`src/rtl/riscv_pkg.sv`:
```
// Shared definitions for the instruction fetch path.
//   fetch_state_t      : fetch controller states (IDLE, WAIT, VALID, ERR)
//   NOP_INSTR          : canonical NOP (addi x0, x0, 0) loaded into the IR on reset
//   DEFAULT_INITIAL_PC : reset value of the program counter
//   PC_INCR            : sequential PC step in bytes
package riscv_pkg;

    typedef enum logic [1:0] {
        IDLE  = 2'd0,
        WAIT  = 2'd1,
        VALID = 2'd2,
        ERR   = 2'd3
    } fetch_state_t;

    localparam logic [31:0] NOP_INSTR          = 32'h0000_0013;
    localparam logic [31:0] DEFAULT_INITIAL_PC = 32'h0040_0000;
    localparam logic [31:0] PC_INCR            = 32'd4;

endpackage

```
`src/rtl/pc_next_logic.sv`:
```
// Next-PC selection, shared with the datapath branch-target path.
// Ports:
//   pc            in  32  current program counter
//   pc_src        in   1  0: sequential (pc + 4), 1: branch (pc + branch_offset)
//   branch_offset in  32  sign-extended byte offset
//   next_pc       out 32  selected next PC, wraps modulo 2^32
module pc_next_logic
    import riscv_pkg::*;
(
    input  logic [31:0] pc,
    input  logic        pc_src,
    input  logic [31:0] branch_offset,
    output logic [31:0] next_pc
);

    // Plain 32-bit adds: overflow wraps silently, no carry is reported.
    assign next_pc = pc_src ? (pc + branch_offset) : (pc + PC_INCR);

endmodule

```
`src/rtl/instr_fetch_unit.sv`:
```
// Instruction fetch unit: owns the PC, issues instruction-memory reads over a
// req/ready handshake with arbitrary wait states, and holds the fetched word in
// the instruction register while the control FSM decodes and executes it.
// Optional feature macro: FETCH_TIMEOUT_EN (bounded WAIT with timeout_err).
// Ports:
//   clk, rst          in      clock; synchronous active-high reset
//   fetch_start       in   1  fetch request from the control FSM
//   loadPC            in   1  commit PC update
//   PCSrc             in   1  0: PC+4, 1: PC+branch_offset
//   branch_offset     in  32  sign-extended byte offset
//   imem_req          out  1  read request (high exactly while in WAIT)
//   imem_addr         out 32  read address, stable while imem_req is high
//   imem_ready        in   1  imem_rdata is valid this cycle
//   imem_rdata        in  32  instruction word
//   PC                out 32  program counter
//   instr             out 32  instruction register
//   instr_valid       out  1  instr holds the word fetched from PC
//   fetch_busy        out  1  high while waiting on memory
//   misalign_err      out  1  sticky: fetch address not word aligned
//   timeout_err       out  1  sticky: memory did not answer in time
module instr_fetch_unit
    import riscv_pkg::*;
#(
    parameter logic [31:0] INITIAL_PC     = DEFAULT_INITIAL_PC,
    parameter int unsigned TIMEOUT_CYCLES = 16
)(
    input  logic        clk,
    input  logic        rst,
    input  logic        fetch_start,
    input  logic        loadPC,
    input  logic        PCSrc,
    input  logic [31:0] branch_offset,
    output logic        imem_req,
    output logic [31:0] imem_addr,
    input  logic        imem_ready,
    input  logic [31:0] imem_rdata,
    output logic [31:0] PC,
    output logic [31:0] instr,
    output logic        instr_valid,
    output logic        fetch_busy,
    output logic        misalign_err,
    output logic        timeout_err
);

    fetch_state_t state, state_n;
    logic [31:0]  next_pc, fetch_addr;
    logic [31:0]  pc_n, instr_n, addr_n;
    logic         misalign_n;
    logic         timeout_hit;

    pc_next_logic u_pc_next (
        .pc            (PC),
        .pc_src        (PCSrc),
        .branch_offset (branch_offset),
        .next_pc       (next_pc)
    );

    // A fetch issued together with loadPC targets the updated PC.
    assign fetch_addr = loadPC ? next_pc : PC;

    // Handshake outputs decode straight from the state flop, so they are
    // glitch-free registered signals and drop the cycle after leaving WAIT.
    assign imem_req    = (state == WAIT);
    assign fetch_busy  = (state == WAIT);
    assign instr_valid = (state == VALID);

`ifdef FETCH_TIMEOUT_EN
    localparam logic [7:0] TIMEOUT_LAST = 8'(TIMEOUT_CYCLES - 1);

    logic [7:0] wait_cnt;

    // Held at zero outside WAIT, so it is already clear on every WAIT entry.
    always_ff @(posedge clk) begin
        if (rst) begin
            wait_cnt    <= '0;
            timeout_err <= 1'b0;
        end else begin
            if (state != WAIT)
                wait_cnt <= '0;
            else if (!imem_ready)
                wait_cnt <= wait_cnt + 8'd1;
            if (timeout_hit)
                timeout_err <= 1'b1;
        end
    end

    // A ready arriving on the last allowed cycle still completes normally.
    assign timeout_hit = (state == WAIT) && !imem_ready && (wait_cnt == TIMEOUT_LAST);
`else
    logic unused_timeout;

    assign timeout_hit    = 1'b0;
    assign timeout_err    = 1'b0;
    assign unused_timeout = ^TIMEOUT_CYCLES;
`endif

    // NOTE: sequential state uses non-blocking assignments so every flop
    // samples the pre-edge values regardless of statement order.
    always_ff @(posedge clk) begin
        if (rst) begin
            state        <= IDLE;
            PC           <= INITIAL_PC;
            instr        <= NOP_INSTR;
            imem_addr    <= '0;
            misalign_err <= 1'b0;
        end else begin
            state        <= state_n;
            PC           <= pc_n;
            instr        <= instr_n;
            imem_addr    <= addr_n;
            misalign_err <= misalign_n;
        end
    end

    always_comb begin
        // NOTE: every output of this block gets a hold default first, so no
        // path through the case statement can infer a latch.
        state_n    = state;
        pc_n       = PC;
        instr_n    = instr;
        addr_n     = imem_addr;
        misalign_n = misalign_err;

        case (state)
            IDLE: begin
                if (loadPC)
                    pc_n = next_pc;
                if (fetch_start) begin
                    if (fetch_addr[1:0] != 2'b00) begin
                        misalign_n = 1'b1;
                        state_n    = ERR;
                    end else begin
                        addr_n  = fetch_addr;
                        state_n = WAIT;
                    end
                end
            end
            WAIT: begin
                // fetch_start and loadPC are deliberately ignored here.
                if (imem_ready) begin
                    instr_n = imem_rdata;
                    state_n = VALID;
                end else if (timeout_hit) begin
                    state_n = ERR;
                end
            end
            VALID: begin
                // loadPC wins; a simultaneous fetch_start is dropped. A plain
                // re-fetch skips the alignment check: PC was checked already.
                if (loadPC) begin
                    pc_n    = next_pc;
                    state_n = IDLE;
                end else if (fetch_start) begin
                    addr_n  = PC;
                    state_n = WAIT;
                end
            end
            ERR: begin
                state_n = ERR;
            end
            default: state_n = IDLE;
        endcase
    end

endmodule

```
`config.mk`:
```
export PLATFORM = asap7
export DESIGN_NAME = instr_fetch_unit
export DESIGN_NICKNAME = d
export VERILOG_FILES = /design/src/rtl/riscv_pkg.sv /design/src/rtl/pc_next_logic.sv /design/src/rtl/instr_fetch_unit.sv
export SDC_FILE = /design/constraint.sdc
export NUM_CORES = 1
export LEC_CHECK = 0
export ABC_AREA = 0
export ABC_CLOCK_PERIOD_IN_PS = 1170
export BUFFER_PORTS_ARGS = -buffer_cell BUFx2_ASAP7_75t_R
export CAP_MARGIN = 25
export CORE_ASPECT_RATIO = 0.9
export CORE_UTILIZATION = 30
export CORNER = TC
export DETAILED_ROUTE_END_ITERATION = 8
export GPL_TIMING_DRIVEN = 0
export PLACE_DENSITY = 0.54
export SLEW_MARGIN = 15
export SYNTH_ARGS = -nofsm -noshare
export SYNTH_HDL_FRONTEND = slang
export SYNTH_SLANG_ARGS = --single-unit
```
`constraint.sdc`:
```
# times in ps, capacitances in fF
create_clock -name clk -period 1170 [get_ports clk]
set_input_delay 234 -clock clk [delete_from_list [all_inputs] [get_ports clk]]
set_output_delay 234 -clock clk [all_outputs]
set_load 2 [all_outputs]
```
# Word-level counts from Yosys, hierarchy flattened
# Index checks and enable logic that the tools add are counted.
op_classes:
  addsub: 2
  mul: 0
  div: 0
  n_lt_le_gt_ge: 0
  eq_ne: 9
  shifts: 0
  n_mux: 13
  bitwise: 0
  n_reduce_logical: 8
op_table:
  columns: ["op", "n"]
  rows:
  - ["two-way mux 32 bit", 6]
  - ["one-hot mux 32 bit (2 select lines)", 1]
  - ["adder 32 x 3 -> 32 bit, second input constant", 1]
  - ["adder 32 bit", 1]
  - ["two-way mux 2 bit", 5]
  - ["!= test 2 bit, second input constant", 5]
  - ["one-hot mux 2 bit (4 select lines)", 1]
  - ["AND reduction 3 bit", 2]
  - ["AND reduction 5 bit", 1]
  - ["equality test 2 bit, second input constant", 2]
  - ["nonzero test 2 bit", 2]
  - ["!= test 3 bit, second input constant", 1]
  - ["equality test 2 x 1 -> 1 bit, second input constant", 1]
  - ["zero test 2 bit", 1]
  - ["AND reduction 2 bit", 1]
  - ["OR reduction 2 bit", 1]
word_totals:
  register_bits: 99
  latch_bits: 0
  mem_bits_rw: 0
  rom_bits: 0
  elab_cells: 37
  memories: 0

# Depth between registers and ports, before layout
# Gate-level depths: netlist (run 1).
logic_depth:
  ltp_word: 7
  ltp_mapped: 13
  ltp_nobuf: 13

# Hierarchy
# A second synthesis (run 1) with hierarchy kept.
hier_totals:
  hier_cells: 940
  area_unflattened_um2: 113.534
by_module_without_submodules:
  columns: ["mod", "instances", "cells_per_inst", "area_per_inst_um2"]
  rows:
  - ["instr_fetch_unit", 1, 532, 66.908]
  - ["pc_next_logic", 1, 408, 46.627]

# Worst setup path after synthesis (run 1)
# OpenSTA, ideal clock, no wires.
synth_timing:
  kind: "input port to flip-flop"
  startpoint: "input port branch_offset[0]"
  endpoint: "register imem_addr[16]"
  setup_time_ps: 17.6
  arrival_time_ps: 566.4
  required_time_ps: 1152.4
  slack_ps: 586.0
  path_stages: 12
  n_path_buf: 0
  cell_sequence: "AND2x2 > FAx1 > INVx1 > MAJx2 > MAJx2 > AO21x1 > AO21x1 > AO21x1 > XNOR2x2 > AO32x1 > AND5x1 > OR3x1"
synth_via:
  elab_chain_cells: 6
  word_cells_on_any_way: 9
  classes_between: "add/sub: 1; eq/ne: 1; mux: 5; reduce/logical: 2"
synth_rtl:
  columns: ["item", "line_no", "text"]
  rows:
  - ["from (decl)", "instr_fetch_unit.sv:32", "input logic [31:0] branch_offset,"]
  - ["adder 32 bit (*)", "pc_next_logic.sv:17", "assign next_pc = pc_src ? (pc + branch_offset) : (pc + PC_INCR);"]
  - ["two-way mux 32 bit (*)", "pc_next_logic.sv:17", null]
  - ["two-way mux 32 bit (*)", null, null]
  - ["nonzero test 2 bit / two-way mux 32 bit (equally long branches)", "instr_fetch_unit.sv:129", "if (fetch_addr[1:0] != 2'b00) begin"]
  - ["!= test 2 bit (no line) / two-way mux 32 bit (equally long branches)", null, null]
  - ["AND reduction 5 bit (no line) / one-hot mux 32 bit (2 select lines) (equally long branches)", null, null]
  - ["to (signal assigned)", "instr_fetch_unit.sv:110", "imem_addr <= addr_n;"]
  - ["to (decl)", "instr_fetch_unit.sv:34", "output logic [31:0] imem_addr,"]
# Mark *: on every way between the ends. The rest lies on a longest branch, timed or not. The select of a mux whose other input is x is not followed.
# A chain may end at the register's enable or synchronous reset.

# Final worst setup path (run 1)
layout_timing:
  startpoint: "register state[1]"
  endpoint: "output port instr_valid"
layout_via:
  elab_chain_cells: 1
layout_rtl:
  columns: ["item", "line_no", "text"]
  rows:
  - ["from (decl)", "instr_fetch_unit.sv:45", "fetch_state_t state, state_n;"]
  - ["from (signal assigned)", "instr_fetch_unit.sv:107", "state <= state_n;"]
  - ["equality test 2 bit", "instr_fetch_unit.sv:65", "assign instr_valid = (state == VALID);"]
  - ["to (decl)", "instr_fetch_unit.sv:39", "output logic instr_valid,"]
# No other way between the ends.

==> flow_metrics.tcl, run 1 <==
set metrics [dict create \
    layout.cells.non_filler 1389 \
    area_growth_pct 15.1 \
    ys_top_cells_by_area "DFFHQNx1 24%, XNOR2x2 7.2%, OA211x2 6.8%" \
    slew_headroom_pct 69.1 \
    die_h_um 21.2 \
    initial_core_util_pct 30.5 \
    clk_pin_slew_ps 34 \
    arrival_ps 368 \
    final-hold-violation-count 0 \
    clockBufferDepth 2 \
    nets 1315 \
    crit_path_start_kind "flip-flop" \
    ys_async_sr_fraction_pct 0 \
    cts_setup_buffers 0 \
    cts_sinks 99 \
    via_count 10700 \
    grt_pass1_wl_um 5580 \
    hold-path-cell-count 1 \
    grt_start_max_net_pins 19 \
    r2r_start "PC[0]$_SDFFE_PP0P_" \
    synthesis.area_um2 122 \
    tritoncts "built" \
    cp-startpoint "state[1]$_SDFFE_PP0P_" \
    min_period_ps 602 \
    ir_drop_uv 833 \
    worstMarginPinSlew_ps 98.9 \
    p_leak_nw 126 \
    setup_viol 0 \
    cp.required_ps 936 \
    routedWlPerCell_um 2.76 \
    rsz0062_at_grt "false" \
    drc 0 \
    cts_max_level 3 \
    drive_above_1_share_pct 45.3 \
    path_max_fanout 10 \
    synth_seq_area_share_pct 23.6 \
    synth.top_cell.area_share_pct 23.6 \
    reg2reg_depth 13 \
    synth_cell_types 43 \
    route.m3.wl_um 1700 \
    die_w_um 23.3 \
    wl_m2_um 1680 \
    finalWirelength_um 3840 \
    maxCapViolCount 0 \
    cts_resized 0 \
    slew_violations 0 \
    fin_crit_sh_pct 51.4 \
    antenna_cells 0 \
    drt-initial-drc-count 255 \
    portBuffers 163 \
    first_pass_iters 4 \
    synth_cells 1070 \
    grtUsageTotal_pct 9.15 \
    clock_latency_ps 71 \
    avgSynthCellArea_um2 0.114 \
    worstHoldStart "imem_addr[3]$_SDFFE_PP0P_" \
    cts.hold.buffers_added 0 \
    synth-warning-count 1 \
    ys.flop_type "DFFHQNx1" \
    cts_made_buffers 9 \
    hpwl_um 3120 \
    routed_via_density 7.70 \
    synth_most_common_cell "INVx1" \
    drt.antenna.violating_nets 0 \
    overflow 0 \
    wl_m4_um 312 \
    root_buffer "BUFx4" \
    placed_cells 1373 \
    crit_path_end_kind "output pin" \
    yosysTopAreaCell "DFFHQNx1" \
    place.gp.congestion 0.583 \
    clock_skew_ps 7.15 \
    io_pins 171 \
    synth_common_cells "134 x INVx1, 99 x DFFHQNx1, 92 x NAND2x1, 87 x AND2x2, 76 x BUFx2" \
    max_freq_ghz 1.66 \
    power_per_cell_area_nw_per_um2 2400 \
    path_class "reg2out" \
    status "finished, final reports clean" \
    design.core.area_um2 401 \
    die_area_um2 492 \
    fin_tns_setup_ps 0 \
    rows 70 \
    hp-class "reg2reg" \
    synth.ff_latch_count 99 \
    grt_pass1_vias 9531 \
    syn_nets 1141 \
]
==> critical path, stage by stage, from the launching register on <==
cell      delay, ps
DFFHQNx1         54
BUFx2            34
INVx1            25
NAND2x1          48
INVx1            48
BUFx2            50
BUFx2            33
==> flip-flops by register name (all words and copies together), names as in the netlist <==
signal / count
state: 2
PC: 32
instr: 32
misalign_err: 1
imem_addr: 32
==> worst paths after layout <==
check / slack (ps) / endpoint
min: 58 / imem_addr[3]$_SDFFE_PP0P_
max reg2reg: 683 / imem_addr[16]$_SDFFE_PP0P_
max: 568 / instr_valid
min reg2reg: 58 / imem_addr[3]$_SDFFE_PP0P_
==> final cells by class <==
cell class / count / area (um2)
Timing Repair Buffer: 163 / 11.9
Tie cell: 1 / 0.0437
Tap cell: 140 / 4.08
Buffer: 78 / 5.77
Sequential cell: 99 / 28.9
Fill cell: 2123 / 260
Clock inverter: 5 / 0.962
Multi-Input combinational cell: 756 / 81.6
Clock buffer: 11 / 1.56
Inverter: 136 / 5.98
==> power breakdown <==
part / leakage [nW] / internal [mW] / switching [mW]
registers: 22.1 / 0.114 / 0.00637
clock network: 2.84 / 0.0292 / 0.0395
logic: 101 / 0.0687 / 0.0798
==> kinds of logic after synthesis <==
kind of cell	share of synthesized area, %
AOI/OAI and AO/OA	28.2
xor gates and xnor gates	8.01
adders and majority gates	1.35
buffers and inverters	9.61
DFF	23.6
other	0.0358
and+or+nand+nor	29.2
==> metal layers <==
layer  GRT usage (%)  vias up
M1                 -     4065
M2              23.5     5856
M3              16.9      633
M4              1.82      143
M5              2.59        2
M6                 0        0
M7                 0        -
==> layout by cell type (no fill, tap or decap), drive strengths merged, types with 4 or more instances in the layout <==
master | netlist | final
OA211 | 71 | 71
NAND3 | 7 | 7
MAJ | 11 | 11
AOI22 | 5 | 5
BUF | 78 | 252
OR2 | 19 | 19
AO22 | 15 | 15
AO32 | 12 | 12
AO31 | 4 | 4
AOI211 | 10 | 10
AND4 | 14 | 14
XOR2 | 5 | 5
AND3 | 51 | 51
AO21 | 62 | 62
XNOR2 | 56 | 56
OA22 | 4 | 4
OR4 | 25 | 25
NAND2 | 92 | 92
DFFHQN | 99 | 99
INV | 136 | 139
AND2 | 87 | 87
AND5 | 6 | 6
AO221 | 16 | 16
NOR2 | 18 | 18
AOI21 | 23 | 23
OA21 | 42 | 42
OAI21 | 18 | 18
OR3 | 64 | 64
OR5 | 5 | 5
==> stage by stage <==
step	util (%)	power [mW]	hold slack (ps)	worst slack, ps	instance area (um2)
2_1_floorplan	-	0.238	56.4	586	122
3_3_place_gp	34.5	0.273	58.7	528	138
3_5_place_dp	34.5	0.273	58.4	528	138
4_1_cts	35.1	0.338	58.6	569	141
5_1_grt	35.1	0.349	60.7	555	141
6_report	35.1	0.338	57.6	568	141
Note: power is estimated with default switching activity, not from simulation.
==> run 2, diff against run 1 <==
Settings changed: ABC_AREA 0 to 1, ABC_CLOCK_PERIOD_IN_PS 1170 to 510, PLACE_DENSITY 0.54 to 0.55.
Clock period 1170 ps to 510 ps, I/O delays scaled along.
==> run 2 against run 1 <==
  * Count of clock-buffer cells in the layout increased by 2
  * Power increased to 2.8 times the previous value
  * Sequential share of layout area decreased by 1.4 points
  * Clock power increased to 3.0 times the previous value
  * Critical path depth decreased by 1
  * Final area increased by 7.1%
  * Critical path type unchanged
  * Critical endpoint unchanged
  * Largest power group unchanged
==> flow_metrics.tcl, run 2 <==
set metrics [dict create \
    grt_pass1_wl_um 5430 \
    ir_drop_uv 3670 \
    antenna_cells 0 \
    status "finished, final reports clean" \
    synth-compound-area-share_pct 37.9 \
    rsz0062_at_grt "false" \
    p_leak_nw 131 \
    reg2reg_depth 14 \
    drive_above_1_share_pct 37.8 \
    via_count 10600 \
    hpwl_um 3130 \
    synth-warning-count 1 \
    path_max_fanout 10 \
    final-hold-violation-count 0 \
    portBuffers 168 \
    reg2reg_to "imem_addr[17]$_SDFFE_PP0P_" \
    io_pins 171 \
    fin_crit_sh_pct 88.3 \
    routed_via_density 7.00 \
    maxCapViolCount 0 \
    clk_pin_slew_ps 21 \
    p_total_mw 0.945 \
    cts_max_level 3 \
    fin_tns_setup_ps 0 \
    place.gp.congestion 0.577 \
    worstMarginPinSlew_ps 85.7 \
    root_buffer "BUFx8" \
    tritoncts "built" \
    hp-class "reg2reg" \
    critPathCapture "instr_valid" \
    synthSimpleGateAreaFrac_pct 22.7 \
    synth_common_cells "181 x INVx1, 161 x OA21x2, 133 x NAND2x1, 130 x AOI21x1, 118 x NOR2x1" \
    first_pass_iters 4 \
    synthAdderAreaFrac_pct 0.156 \
    ys_top_cells_by_area "DFFHQNx1 22%, OA21x2 13%, AOI21x1 12%" \
    nFillCells 2177 \
    synth_comb_area_leader "compound AO/OA/AOI/OAI gates" \
    slew_headroom_pct 73.2 \
    power_per_cell_area_nw_per_um2 6260 \
    grt_start_max_net_pins 18 \
    path_class "reg2out" \
    area_growth_pct 15.1 \
    cts_setup_buffers 0 \
    die_h_um 21.8 \
    finalWirelength_um 3650 \
    layout_common_cells "206 x BUFx2, 181 x INVx1, 161 x OA21x2" \
    rrSetupSlack_ps 86 \
    nets 1440 \
    multiInputGateArea_um2 87.6 \
    ys_async_sr_fraction_pct 0 \
    clock_latency_ps 58 \
    wl_m4_um 316 \
    initial_core_util_pct 30.2 \
    synth.top_cell.area_share_pct 22.0 \
    die_area_um2 524 \
    synth_cells 1190 \
    grt_pass1_vias 9517 \
    cts_resized 0 \
    syn_nets 1261 \
    ff_latch_area_um2 28.9 \
    crit_path_end_kind "output pin" \
    clock_skew_ps 4.40 \
    design.core.area_um2 433 \
    synth_seq_area_share_pct 22.0 \
    routedWlPerCell_um 2.40 \
    crit_path_start_kind "flip-flop" \
    synth_most_common_cell "INVx1" \
    synth_cell_types 40 \
    max_freq_ghz 2.22 \
    avgSynthCellArea_um2 0.110 \
    cp-startpoint "state[0]$_SDFFE_PP0P_" \
    drc 0 \
    final_common_cell "BUFx2" \
    setup_viol 0 \
    cts_sinks 99 \
    arrival_ps 348 \
    min_period_ps 450 \
    synthesis.area_um2 131 \
    wl_m2_um 1630 \
    drt.antenna.violating_nets 0 \
    die_w_um 24.0 \
    rows 73 \
    cts.hold.buffers_added 0 \
    route.m3.wl_um 1600 \
    yosysTopAreaCell "DFFHQNx1" \
    cp.required_ps 408 \
    overflow 0 \
    synth.ff_latch_count 99 \
    ys.flop_type "DFFHQNx1" \
    drt-initial-drc-count 151 \
    cts_made_buffers 9 \
    grtUsageTotal_pct 8.33 \
    synth_xor_area_share_pct 6.16 \
    r2r_start "PC[0]$_SDFFE_PP0P_" \
    slew_violations 0 \
    top_regs "PC (32), imem_addr (32), instr (32)" \
    clockBufferDepth 2 \
]
==> run 2: cell types whose count changed after synthesis, sizes merged, moves of 20 or more <==
cell,before,now
OR4,25,1
OA21,42,161
AND3,51,10
AND2,87,25
OR3,64,2
BUF,78,58
XNOR2,56,7
OAI21,18,89
XOR2,5,43
INV,136,205
NAND2,92,139
OA211,71,5
AOI21,23,130
NOR2,18,126
==> run 2: critical path: stages, from the launching register on <==
cell and delay [ps]:
DFFHQNx1 63, INVx1 49, NOR2x1 48, BUFx2 48, BUFx3 41, BUFx2 32
==> run 2: area by class of cell <==
cell class	instances	share of cell area (%)
Sequential cell	99	19.1
Timing Repair Buffer	168	8.12
Clock inverter	3	0.387
Inverter	205	6.29
Clock buffer	13	1.81
Multi-Input combinational cell	827	58.1
Tap cell	146	2.82
Tie cell	1	0.0290
Buffer	58	3.29
==> run 2: cell families after synthesis <==
| kind of cell | count (synthesis) |
|---|---|
| adder cells (fa/ha/maj) | 1 |
| other | 1 |
| buffers and inverters | 263 |
| XOR/XNOR | 50 |
| flip-flops | 99 |
| AND/OR/NAND/NOR | 318 |
| AO/OA/AOI/OAI | 458 |
==> run 2: how the worst min path moves through the flow <==
stage                                    startpoint  depth (start not counted)  slack (ps)                        end
after CTS                            imem_rdata[29]                          2          63     instr[29]$_SDFFE_PP0P_
after floorplan           imem_addr[2]$_SDFFE_PP0P_                          2          64  imem_addr[2]$_SDFFE_PP0P_
after detailed placement      instr[4]$_SDFFE_PP1P_                          2          65      instr[4]$_SDFFE_PP1P_
final                         instr[0]$_SDFFE_PP1P_                          2          65      instr[0]$_SDFFE_PP1P_
after global routing                 imem_rdata[27]                          2          62     instr[27]$_SDFFE_PP0P_
after global placement        instr[1]$_SDFFE_PP1P_                          2          65      instr[1]$_SDFFE_PP1P_
==> run 2: layer usage <==
metal,vias to the layer above,share of wire (%),global-route usage (%)
M7,-,0,0
M6,0,0,0
M5,0,2.8,1.73
M4,108,8.7,2.26
M3,551,44,15.1
M2,5822,45,21.6
M1,4160,-,-
==> run 2: power by group <==
group / switching (mW) / total (mW) / internal (mW) / leakage, nW
clock: 0.0911 / 0.205 / 0.114 / 4.44
sequential: 0.0179 / 0.287 / 0.269 / 22.2
combinational: 0.270 / 0.452 / 0.182 / 104
total: 0.379 / 0.945 / 0.565 / 131
==> run 2: stage by stage <==
step | util, % | area (um2) | std cells | hold slack (ps) | setup WS [ps]
floorplan | - | 131 | 1190 | 64.4 | 104
global placement | 34.0 | 147 | 1504 | 65.4 | 50.9
detailed placement | 34.0 | 147 | 1504 | 65.4 | 49.4
CTS | 34.8 | 151 | 1520 | 63.3 | 65.2
global route | 34.8 | 151 | 1520 | 61.9 | 49.1
finish | 34.8 | 151 | 1520 | 65.4 | 59.6
